[src/rtl/mem_port_arbiter.sv]
// Arbitrates the CPU's instruction-fetch and data-memory request ports onto one
// physical memory port, returning a one-cycle resp plus read data to the requester.
module mem_port_arbiter #(
    parameter int unsigned STARVE_LIMIT = 4,
    parameter int unsigned WIDTH        = 16
) (
    input  logic             clk,
    input  logic             reset,

    input  logic             i_mem_read,
    input  logic             i_mem_write,
    input  logic [WIDTH-1:0] i_mem_address,
    input  logic [WIDTH-1:0] i_mem_wdata,
    input  logic [1:0]       i_mem_byte_enable,
    output logic             i_mem_resp,
    output logic [WIDTH-1:0] i_mem_rdata,

    input  logic             d_mem_read,
    input  logic             d_mem_write,
    input  logic [WIDTH-1:0] d_mem_address,
    input  logic [WIDTH-1:0] d_mem_wdata,
    input  logic [1:0]       d_mem_byte_enable,
    output logic             d_mem_resp,
    output logic [WIDTH-1:0] d_mem_rdata,

    output logic             pmem_read,
    output logic             pmem_write,
    output logic [WIDTH-1:0] pmem_address,
    output logic [WIDTH-1:0] pmem_wdata,
    output logic [1:0]       pmem_byte_enable,
    input  logic             pmem_resp,
    input  logic [WIDTH-1:0] pmem_rdata
);

    typedef enum logic [2:0] {
        IDLE,
        BUSY_I,
        BUSY_D,
        RESP_I,
        RESP_D
    } state_t;

    localparam logic [3:0] LIMIT = 4'(STARVE_LIMIT);

    state_t           r_state;
    state_t           w_next;
    logic             r_write;
    logic [WIDTH-1:0] r_addr;
    logic [WIDTH-1:0] r_wdata;
    logic [1:0]       r_be;
    logic [WIDTH-1:0] r_i_rdata;
    logic [WIDTH-1:0] r_d_rdata;
    logic [3:0]       r_starve_cnt;
    logic [3:0]       w_starve_next;
    logic             w_i_req;
    logic             w_d_req;
    logic             w_grant_i;
    logic             w_grant_d;

    assign w_i_req = i_mem_read | i_mem_write;
    assign w_d_req = d_mem_read | d_mem_write;

    assign pmem_address     = r_addr;
    assign pmem_wdata       = r_wdata;
    assign pmem_byte_enable = r_be;
    assign i_mem_rdata      = r_i_rdata;
    assign d_mem_rdata      = r_d_rdata;

    always_comb begin
        w_next        = r_state;
        w_starve_next = r_starve_cnt;
        w_grant_i     = 1'b0;
        w_grant_d     = 1'b0;
        pmem_read     = 1'b0;
        pmem_write    = 1'b0;
        i_mem_resp    = 1'b0;
        d_mem_resp    = 1'b0;
        unique case (r_state)
            IDLE: begin
                // D wins ties until I has been passed over STARVE_LIMIT times
                if (w_d_req && !(w_i_req && r_starve_cnt == LIMIT)) begin
                    w_grant_d = 1'b1;
                    w_next    = BUSY_D;
                    if (w_i_req && r_starve_cnt < LIMIT) begin
                        w_starve_next = r_starve_cnt + 4'd1;
                    end
                end else if (w_i_req) begin
                    w_grant_i     = 1'b1;
                    w_next        = BUSY_I;
                    w_starve_next = '0;
                end
            end
            BUSY_I, BUSY_D: begin
                pmem_read  = ~r_write;
                pmem_write = r_write;
                if (pmem_resp) begin
                    w_next = (r_state == BUSY_I) ? RESP_I : RESP_D;
                end
            end
            RESP_I: begin
                i_mem_resp = 1'b1;
                w_next     = IDLE;
            end
            RESP_D: begin
                d_mem_resp = 1'b1;
                w_next     = IDLE;
            end
            default: w_next = IDLE;
        endcase
    end

    always_ff @(posedge clk) begin
        if (reset) begin
            r_state      <= IDLE;
            r_write      <= 1'b0;
            r_addr       <= '0;
            r_wdata      <= '0;
            r_be         <= '0;
            r_i_rdata    <= '0;
            r_d_rdata    <= '0;
            r_starve_cnt <= '0;
        end else begin
            r_state      <= w_next;
            r_starve_cnt <= w_starve_next;
            if (w_grant_i) begin
                r_write <= i_mem_write;
                r_addr  <= i_mem_address;
                r_wdata <= i_mem_wdata;
                r_be    <= i_mem_byte_enable;
            end else if (w_grant_d) begin
                r_write <= d_mem_write;
                r_addr  <= d_mem_address;
                r_wdata <= d_mem_wdata;
                r_be    <= d_mem_byte_enable;
            end
            if (r_state == BUSY_I && pmem_resp && !r_write) begin
                r_i_rdata <= pmem_rdata;
            end
            if (r_state == BUSY_D && pmem_resp && !r_write) begin
                r_d_rdata <= pmem_rdata;
            end
        end
    end

endmodule

[config.mk]
export PLATFORM = asap7
export DESIGN_NAME = mem_port_arbiter
export DESIGN_NICKNAME = d
export VERILOG_FILES = /design/src/rtl/mem_port_arbiter.sv
export SDC_FILE = /design/constraint.sdc
export NUM_CORES = 1
export LEC_CHECK = 0
export BUFFER_PORTS_ARGS = -buffer_cell BUFx3_ASAP7_75t_R
export CAP_MARGIN = 25
export CORE_MARGIN = 3
export CORE_UTILIZATION = 55
export CORNER = TC
export CTS_CLUSTER_DIAMETER = 8
export DETAILED_ROUTE_END_ITERATION = 6
export PLACE_DENSITY = 0.88
export SETUP_SLACK_MARGIN = 20.0
export SYNTH_ARGS = -nofsm -noshare
export SYNTH_HDL_FRONTEND = slang
export SYNTH_SLANG_ARGS = --single-unit
[constraint.sdc]
# times in ps, capacitances in fF
create_clock -name clk -period 565 [get_ports clk]
set_input_delay 113 -clock clk [delete_from_list [all_inputs] [get_ports clk]]
set_output_delay 113 -clock clk [all_outputs]
set_load 0.5 [all_outputs]
# Word level (Yosys, flattened, before mapping)
# Index checks and enable logic that the tools add are counted.
# W data, S select, Z words.
# op_classes
n_div	0
addsub	1
n_reduce_logical	15
n_lt_le_gt_ge	1
muxes	25
n_eq_ne	8
bitwise	3
mul	0
shift	0
# ops
cell	count
$mux W16	4
$mux W3	4
$mux W4	3
$mux W1	11
$logic_and A1 B1 Y1	7
$eq A3 B2 Y1 const B	2
$pmux W3 S2	1
$add A4 B1 Y4 const B	1
$eq A4 B3 Y1 const B	1
$lt A4 B3 Y1 const B	1
$mux W2	2
$reduce_bool A2 Y1	2
$eq A3 B1 Y1 const B	1
$eq A3 B3 Y1 const B	1
$logic_not A3 Y1	1
$ne A3 B3 Y1 const B	1
$reduce_and A3 Y1	1
$logic_not A1 Y1	2
$ne A2 B1 Y1 const B	1
$ne A2 B2 Y1 const B	1
$or A1 B1 Y1	2
$reduce_and A2 Y1	1
$reduce_or A2 Y1	1
$not A1 Y1	1
# totals
n_memories	0
ram_bits	0
mem_bits_ro	0
regBits	74
wordCells	61
inputBits	91
latchBits	0
out_inout_bits	70

# Longest topological paths before layout
# Gate-level depths: netlist of run 1.
# logic_depth
word_depth	8
mapped_depth	7

# Least setup slack after synthesis of run 1
# OpenSTA, ideal clock, no wires.
# synth_timing
path_kind	input port to flip-flop
startpoint	input i_mem_read
endpoint	register r_addr[10] (netlist: pmem_address[10])
arrival_ps	271.1
setup_slack_ps	273.8
cell_stages	5
cell_sequence	OR4x1 > NAND2x2 > BUFx2 > OR2x2 > OA211x2
# synth_between
elab_chain_cells	7
elab_cells_between_ends	11
classes_between	mux (6); bitwise (1); reduce/logical (4)
# synth_rtl
item	line	rtl
start: declaration	10	input logic i_mem_read,
$or A1 B1 Y1 *	60	assign w_i_req = i_mem_read | i_mem_write;
$logic_and A1 B1 Y1	81	if (w_d_req && !(w_i_req && r_starve_cnt == LIMIT)) begin
$logic_not A1 Y1	81	
$logic_and A1 B1 Y1	81	
$mux W1	81	
$mux W1	78	unique case (r_state)
$mux W16 / $reduce_bool A2 Y1 (equally long branches)	-	
end signal: assignment	127	r_addr <= i_mem_address;
end signal: assignment	132	r_addr <= d_mem_address;
end: declaration	48	logic [WIDTH-1:0] r_addr;
# Every way passes the cells marked *; elsewhere a longest branch is shown, timed or not.
# A chain may end at the register's enable or synchronous reset.

# Final worst setup path of run 1
# layout_timing
startpoint	register r_state[1]
endpoint	output i_mem_resp
# layout_between
elab_chain_cells	2
# layout_rtl
item	line	rtl
start: declaration	45	state_t r_state;
start signal: assignment	123	r_state <= w_next;
$eq A3 B2 Y1	78	
$mux W1	78	
end: declaration	15	output logic i_mem_resp,
# Every way passes these cells.

==> results of run 1 <==
==> layout by cell type (no fill, tap or decap), types with 2 or more instances in the layout <==
cell                    n
BUFx3_ASAP7_75t_R     161
INVx1_ASAP7_75t_R      79
DFFHQNx1_ASAP7_75t_R   74
OA211x2_ASAP7_75t_R    70
OR2x2_ASAP7_75t_R      36
AOI21x1_ASAP7_75t_R    34
OR3x1_ASAP7_75t_R      31
NAND2x1_ASAP7_75t_R    20
AO21x1_ASAP7_75t_R     18
BUFx2_ASAP7_75t_R      11
OR4x1_ASAP7_75t_R       7
AND3x1_ASAP7_75t_R      6
OA21x2_ASAP7_75t_R      5
AND4x1_ASAP7_75t_R      3
NOR2x1_ASAP7_75t_R      3
AND5x1_ASAP7_75t_R      3
BUFx4f_ASAP7_75t_R      3
NAND2x2_ASAP7_75t_R     2
AO32x1_ASAP7_75t_R      2
BUFx10_ASAP7_75t_R      2
==> power groups by stage <==
stage	clock network, W	logic (W)	registers [W]
2_1_floorplan	0	0.000131	0.000216
4_1_cts	0.0000964	0.000180	0.000212
5_1_grt	0.000100	0.000188	0.000214
3_5_place_dp	0	0.000179	0.000219
6_report	0.0000959	0.000178	0.000212
3_3_place_gp	0	0.000177	0.000219
==> flip-flops by register name (all words and copies together) (netlist names) <==
| signal | cells |
|---|---|
| r_state | 3 |
| d_mem_rdata | 16 |
| r_starve_cnt | 4 |
| pmem_byte_enable | 2 |
| i_mem_rdata | 16 |
| r_write | 1 |
| pmem_address | 16 |
| pmem_wdata | 16 |
==> area by class of cell <==
type	instances	area [µm²]
well taps	72	2.10
fillers	507	27.4
flip-flops and latches	74	21.6
inverters	79	3.46
clock buffers	16	1.56
multi-input cells	251	26.3
repair buffers	162	14.2
==> metrics by stage <==
stage	util	instance area, µm²
after global routing	0.717	69.2
after CTS	0.717	69.2
after floorplan	-	54.7
after detailed placement	0.700	67.7
final	0.717	69.2
after global placement	0.700	67.7
==> routing by layer <==
layer,wire length [µm],part of all wire,up-vias
M3,553,0.37,359
M1,-,-,1766
M4,314,0.21,92
M2,472,0.31,2279
M5,167,0.11,2
M6,0,0,0
M7,0,0,-
==> logic make-up (layout without fill, tap and decap cells) <==
group | count (synthesis) | after routing | share of synthesized area
DFF | 74 | 74 | 0.395
xor gates and xnor gates | 2 | 2 | 0.00587
AOI/OAI and AO/OA | 134 | 134 | 0.280
and+or+nand+nor | 115 | 115 | 0.195
buffers and inverters | 115 | 257 | 0.124
==> path summary, 6_finish.rpt <==
kind,startpoint,to,slack [ps],cells past startpoint
max,r_state[1],i_mem_resp,167,3
min,pmem_resp,r_state[2],69,2
max reg2reg,r_state[2],pmem_address[5],219,4
min reg2reg,r_write,r_write,72,1
==> critical path, delay by kind of cell (launching register included) <==
kind | cells | cell delay (ps)
flops | 1 | 82
simple gates | 1 | 39
buf+inv | 2 | 98
==> impl_metrics.ini, run 1 <==
[synthesis]
synth_area_per_cell_um2 = 0.124
yosys.area.top_type_share = 0.395
yosys.cell_types.count = 31
yosys_register_bits = 74
post_synthesis_cell_count = 440
post-synth-top-count-cell = INVx1_ASAP7_75t_R
synth.area.top_cells = DFFHQNx1_ASAP7_75t_R, OA211x2_ASAP7_75t_R, AOI21x1_ASAP7_75t_R, INVx1_ASAP7_75t_R, OR2x2_ASAP7_75t_R
synth_warnings = 1
post-synth-top-area-cell = DFFHQNx1_ASAP7_75t_R
synth.cells.most_frequent = INVx1_ASAP7_75t_R, DFFHQNx1_ASAP7_75t_R, OA211x2_ASAP7_75t_R, OR2x2_ASAP7_75t_R, AOI21x1_ASAP7_75t_R
synth-seq-area-share = 0.395
synthFlopType = DFFHQNx1_ASAP7_75t_R
syn_area_um2 = 54.7
ffs_w_async_s_r_synth = 0
mappedNetlistNets = 531

[clocking]
worstSkewPairLatency_ps = 65
tritoncts.num_buffers = 9
cts-root-buf = BUFx2_ASAP7_75t_R
post_cts.resized_instances = 0
cts_setup_buffers = 0
tritoncts_clock_tree = built
cts_htree_levels = 3
ctsHoldBuffers = 0
clockBufferDepth = 2
clk_pin_slew_ps = 35
cts_sinks = 74

[power]
power_per_cell_area_nw_per_um2 = 7020
cellInternalPower_w = 0.000338
sw_frac_of_total = 0.305
pwr-share-clk = 0.197
max-vdd-ir-drop_v = 0.00277
comb_power_share = 0.366
total_leakage_power_nw = 65.5
total_power_w = 0.000486
power_switching_w = 0.000148
flop_pwr_share = 0.436

[global_routing]
grt_use_m4 = 0.0740
groute.layer.m3.usage = 0.101
overflow = 0
pin_count_of_the_biggest_net_entering_global_routing = 55
grt.busiest_layer = M2
first_global_vias = 4221
global_route.usage.total = 0.0688
grt_pass1_wl_mm = 2.24
use_m2 = 0.124

[route]
vias = 4498
drt_wl_total_mm = 1.51
drtAntennaViolNets = 0
drt_first_iter_violations = 164
post_drt_via_cell_ratio = 6.88
wl_per_cell_um = 2.31
drcViolationCount = 0
drt_first_pass_iters = 4

[layout]
antenna-diode-count = 0
layout.nets = 668
area_delta_synth_final_pct = 26.6
final-instance-count-excl-fill = 654
final_layout_size_suffix_gt1_frac = 0.514

[setup_path]
criticalPathCategory = reg -> out
worst-path-max-fanout = 20
cpPeakStageDelay_ps = 82
arrival_ps = 285
timing.critical_path.required_ps = 452
timing.critical_path.to_type = primary output
path_cells = INVx1 -> AND3x1 -> BUFx3
cp_slowest_cell = DFFHQNx1_ASAP7_75t_R
startpoint_type = flop

[floorplanning]
core_area_um2 = 96.6
die-width_um = 16.0
num_io_pins = 161
die-height_um = 16.0
starting_utilization_of_the_core_area = 0.566
die_ar_um2 = 255
row_count = 36

[sta]
layout_setup_ws_ps = 167
hold_ws_ps = 69.1
finish_stage_setup_viols = 0
max_freq_mhz = 2510
grt_setup_unrepaired = no
fin_worst_skew_ps = 6.18
timing.max_slew.rel_slack = 0.162
finalMaxSlewViolations = 0
timing_worst_slew_pin_value_ps = 268
timing.final.crit_share = 0.704
final_period_minus_worst_setup_slack_ps = 398
timing.final.hold_violations = 0
tns_ps = 0

[placement]
dp_hpwl_mm = 1.20
placement.setup.worst_slack_ps = 175
port-buffer-count = 160
dpl.cell_count = 638
globalplace.congestion = 0.517

[worst_hold_path]
timing.hold.worst.class = in -> reg

[flow_run]
maxCapViolCount = 0

[outcome]
outcome = completed
(Power assumes the default switching activity.)
==> run 2: changes to the inputs <==
CORE_UTILIZATION = 51   (was 55)
PLACE_DENSITY = 0.82   (was 0.88)
clock period = 380 ps   (was 565 ps; I/O delays follow)
==> run 2 against run 1 <==
  * Clock power grew 69%
  * Via count decreased by 0.36%
  * Global-route usage shrank 0.16 points
  * Total power is 53% higher
  * Largest power group unchanged
  * Sequential share of layout area shrank 0.40 points
  * Sequential power increased by 49%
  * Count of clock-buffer cells in the layout shrank 2
  * Clock skew grew 0.19 ps
  * Critical path type unchanged
==> impl_metrics.ini, run 2 (same netlist as run 1, synthesis figures left out) <==
[placement]
placement.setup.worst_slack_ps = 75.2
dpl-instance-area_um2 = 68.3
dp_hpwl_mm = 1.24
globalplace.congestion = 0.529
dpl.cell_count = 647
port-buffer-count = 160

[global_routing]
first_global_vias = 4281
global_route.usage.total = 0.0672
overflow = 0
pin_count_of_the_biggest_net_entering_global_routing = 39
grt_pass1_wl_mm = 2.28

[setup_path]
worst-path-max-fanout = 7
cp_slowest_cell = DFFHQNx1_ASAP7_75t_R
timing.critical_path.required_ps = 304
largest_delay_contributor_family_on_the_critical_path = flip-flops
arrival_ps = 235
cpPeakStageDelay_ps = 83
path_cells = XOR2x2 -> AND3x1 -> BUFx3
criticalPathCategory = reg -> out
startpoint_type = flop
crit_buf_inv = 1
timing.critical_path.to_type = primary output

[flow_run]
maxCapViolCount = 0

[layout]
layout_common_cells = BUFx3_ASAP7_75t_R, INVx1_ASAP7_75t_R, DFFHQNx1_ASAP7_75t_R
layout.nets = 675
most_common_library_cell_in_the_layout_ignoring_fill_and_taps = BUFx3_ASAP7_75t_R
final-instance-count-excl-fill = 663
postLayoutCellArea_um2 = 70.1
final_layout_size_suffix_gt1_frac = 0.520
area_delta_synth_final_pct = 28.2
fillers = 560
antenna-diode-count = 0

[sta]
fin_worst_skew_ps = 6.37
final_period_minus_worst_setup_slack_ps = 311
grt_setup_unrepaired = no
tns_ps = 0
timing.final.hold_violations = 0
max_freq_mhz = 3210
layout_setup_ws_ps = 68.8
timing_worst_slew_pin_value_ps = 166
hold_ws_ps = 32.3
finalMaxSlewViolations = 0
timing.max_slew.rel_slack = 0.483
finish_stage_setup_viols = 0
timing.final.crit_share = 0.819

[clocking]
worstSkewPairLatency_ps = 63
cts_htree_levels = 3
post_cts.resized_instances = 0
cts-root-buf = BUFx2_ASAP7_75t_R
clk_pin_slew_ps = 38
ctsHoldBuffers = 0
tritoncts.num_buffers = 9
cts_sinks = 74
tritoncts_clock_tree = built
cts_setup_buffers = 0
clockBufferDepth = 2

[floorplanning]
num_io_pins = 161
row_count = 37
core_area_um2 = 103
starting_utilization_of_the_core_area = 0.530
die-height_um = 16.4
die-width_um = 16.4
die_ar_um2 = 267

[route]
vias = 4482
drt_first_pass_iters = 4
detail_route_m3_wl_um = 568
drtAntennaViolNets = 0
post_drt_via_cell_ratio = 6.76
drt_wl_total_mm = 1.54
route.m4.wl_um = 331
drt_first_iter_violations = 189
route.layer.m2.wl_um = 476
drcViolationCount = 0
wl_per_cell_um = 2.32

[power]
max-vdd-ir-drop_v = 0.00419
total_leakage_power_nw = 66.8
power_per_cell_area_nw_per_um2 = 10600

[outcome]
outcome = completed

[worst_hold_path]
timing.hold.worst.class = in -> reg
[run 2: cell count changes in the layout (fill, tap and decap cells not counted)]
| cell | previous run | this run |
|---|---|---|
| BUFx3_ASAP7_75t_R | 161 | 169 |
| INVx3_ASAP7_75t_R | 0 | 2 |
| BUFx6f_ASAP7_75t_R | 1 | 0 |
| BUFx24_ASAP7_75t_R | 0 | 1 |
| BUFx2_ASAP7_75t_R | 11 | 10 |
| BUFx4f_ASAP7_75t_R | 3 | 1 |
[run 2: area by class of cell]
class	count	area [µm²]	area share
clock inverters	2	0.146	0.00208
repair buffers	169	14.8	0.211
multi-input cells	251	26.3	0.375
well taps	74	2.16	0.0308
inverters	79	3.46	0.0493
clock buffers	14	1.69	0.0241
flip-flops and latches	74	21.6	0.308
[run 2: per-stage QoR]
step	power [W]	utilization
2_1_floorplan	0.000515	-
3_3_place_gp	0.000594	0.663
3_5_place_dp	0.000597	0.663
4_1_cts	0.000750	0.680
5_1_grt	0.000771	0.680
6_report	0.000745	0.680
[run 2: where the power goes]
group	total (W)	leakage (nW)	switching, W	internal (W)
Clock	0.000162	2.30	0.0000805	0.0000811
Combinational	0.000268	47.9	0.000116	0.000152
Sequential	0.000315	16.6	0.0000273	0.000288
Total	0.000745	66.8	0.000224	0.000521
[run 2: per-layer routing]
layer,vias up,GRT usage
M1,1780,-
M2,2275,0.119
M3,337,0.107
M4,88,0.0699
M5,2,0.0427
M6,0,0
M7,-,0
[run 2: path summary, 6_finish.rpt]
kind / startpoint / endpoint / slack (ps) / depth (start not counted)
worst max-delay path: r_state[1] / pmem_read / 69 / 3
worst min-delay path: pmem_resp / r_state[2] / 32 / 2
worst max register to register: r_state[1] / pmem_address[0] / 83 / 4
worst min register to register: r_write / r_write / 70 / 1
==> run 3: changes to the inputs <==
clock period = 295 ps   (was 380 ps; I/O delays follow)
==> run 3 against run 2 <==
  * Worst hold slack worse by 17 ps
  * Sequential share of layout area is 0.78 points lower
  * Critical path type unchanged
  * Total power is 34% higher
  * Setup slack worse by 62 ps
  * Register-to-register slack worse by 52 ps
  * Clock power is 44% higher
  * Wire length is 0.33% higher
  * Final cell count is 2.0% higher
==> impl_metrics.ini, run 3 (same netlist as run 1, synthesis figures left out) <==
[layout]
most_common_library_cell_in_the_layout_ignoring_fill_and_taps = BUFx3_ASAP7_75t_R
antenna-diode-count = 0
fillers = 571
final-instance-count-excl-fill = 676
final_layout_size_suffix_gt1_frac = 0.530
area_delta_synth_final_pct = 31.6
layout_common_cells = BUFx3_ASAP7_75t_R, INVx1_ASAP7_75t_R, DFFHQNx1_ASAP7_75t_R
layout.nets = 688
fin_util = 0.698

[route]
drt_wl_total_mm = 1.54
drt_first_iter_violations = 151
post_drt_via_cell_ratio = 6.64
drt_first_pass_iters = 4
wl_per_cell_um = 2.28
vias = 4491
drtAntennaViolNets = 0
drcViolationCount = 0

[sta]
max_freq_mhz = 3470
grt_setup_unrepaired = yes
finish_stage_setup_viols = 0
finalMaxSlewViolations = 0
hold_ws_ps = 14.8
timing.final.crit_share = 0.976
timing.max_slew.rel_slack = 0.649
timing_worst_slew_pin_value_ps = 112
final_period_minus_worst_setup_slack_ps = 288
fin_worst_skew_ps = 6.19
tns_ps = 0
timing.final.hold_violations = 0
layout_setup_ws_ps = 6.97

[clocking]
tritoncts.num_buffers = 9
clk_pin_slew_ps = 39
ctsHoldBuffers = 0
cts_htree_levels = 3
cts_sinks = 74
post_cts.resized_instances = 0
cts-root-buf = BUFx2_ASAP7_75t_R
clockBufferDepth = 2
worstSkewPairLatency_ps = 64
tritoncts_clock_tree = built

[floorplanning]
die-height_um = 16.4
num_io_pins = 161
row_count = 37
die-width_um = 16.4
core_area_um2 = 103
die_ar_um2 = 267
starting_utilization_of_the_core_area = 0.530

[setup_path]
startpoint_type = flop
timing.critical_path.required_ps = 236
worst-path-max-fanout = 5
arrival_ps = 229
timing.critical_path.to_type = primary output
criticalPathCategory = reg -> out

[outcome]
outcome = completed

[placement]
port-buffer-count = 160
globalplace.congestion = 0.528
dp_hpwl_mm = 1.25
placement.setup.worst_slack_ps = 22.7
dpl.cell_count = 656

[power]
power_per_cell_area_nw_per_um2 = 13900
max-vdd-ir-drop_v = 0.00496
total_leakage_power_nw = 70.0

[flow_run]
maxCapViolCount = 0

[global_routing]
grt_pass1_wl_mm = 2.28
first_global_vias = 4415
global_route.usage.total = 0.0673
pin_count_of_the_biggest_net_entering_global_routing = 36
overflow = 0

[worst_hold_path]
timing.hold.worst.class = in -> reg
run 3: changes by cell type in the layout (fill, tap and decap cells not counted):
cell / previous run / this run
BUFx6f_ASAP7_75t_R: 0 / 7
BUFx3_ASAP7_75t_R: 169 / 175
BUFx10_ASAP7_75t_R: 2 / 1
BUFx2_ASAP7_75t_R: 10 / 9
BUFx24_ASAP7_75t_R: 1 / 2
INVx6_ASAP7_75t_R: 0 / 1
run 3: worst max-delay path, stage by stage (launching register included):
cell and delay, ps:
DFFHQNx1_ASAP7_75t_R 61, BUFx3_ASAP7_75t_R 27, XOR2x2_ASAP7_75t_R 35, AND3x1_ASAP7_75t_R 24, BUFx3_ASAP7_75t_R 17
run 3: metrics by stage:
stage	area (µm²)	total power, W
3_3_place_gp	69.5	0.000778
4_1_cts	71.9	0.00101
2_1_floorplan	54.7	0.000664
5_1_grt	71.9	0.00104
6_report	71.9	0.00100
3_5_place_dp	69.5	0.000782
run 3: path summary, 6_finish.rpt:
| kind | startpoint | slack [ps] | end | cells past startpoint |
|---|---|---|---|---|
| max | r_state[0] | 7 | pmem_write | 4 |
| min | pmem_resp | 15 | r_state[2] | 2 |
| min reg2reg | r_write | 72 | r_write | 1 |
| max reg2reg | r_state[2] | 31 | i_mem_rdata[10] | 6 |
run 3: layout make-up:
type / count / area (µm²) / share of cell area
multi-input cells: 251 / 26.3 / 0.365
flip-flops and latches: 74 / 21.6 / 0.300
inverters: 79 / 3.46 / 0.0480
repair buffers: 182 / 16.3 / 0.227
clock buffers: 13 / 1.85 / 0.0257
well taps: 74 / 2.16 / 0.0300
clock inverters: 3 / 0.262 / 0.00365
run 3: repair_timing:
| item | 4_1_cts | 5_1_grt |
|---|---|---|
| endpoints found under the setup margin | 4 | 4 |
| setup buffers | 4 | 0 |
| pin swaps | 1 | 1 |
run 3: per-layer routing:
metal  wire length, µm  vias to the layer above  global-route usage
M5                 156                        0              0.0436
M7                   0                        -                   0
M6                   0                        0                   0
M3                 585                      324               0.109
M4                 325                       79              0.0687
M2                 474                     2282               0.118
M1                   -                     1806                   -
run 3: report_power, final:
part	leakage, nW	total (W)	internal [W]	switching [W]
clock network	2.80	0.000233	0.000123	0.000110
logic	50.6	0.000365	0.000209	0.000156
registers	16.6	0.000402	0.000371	0.0000317
total	70.0	0.00100	0.000702	0.000299
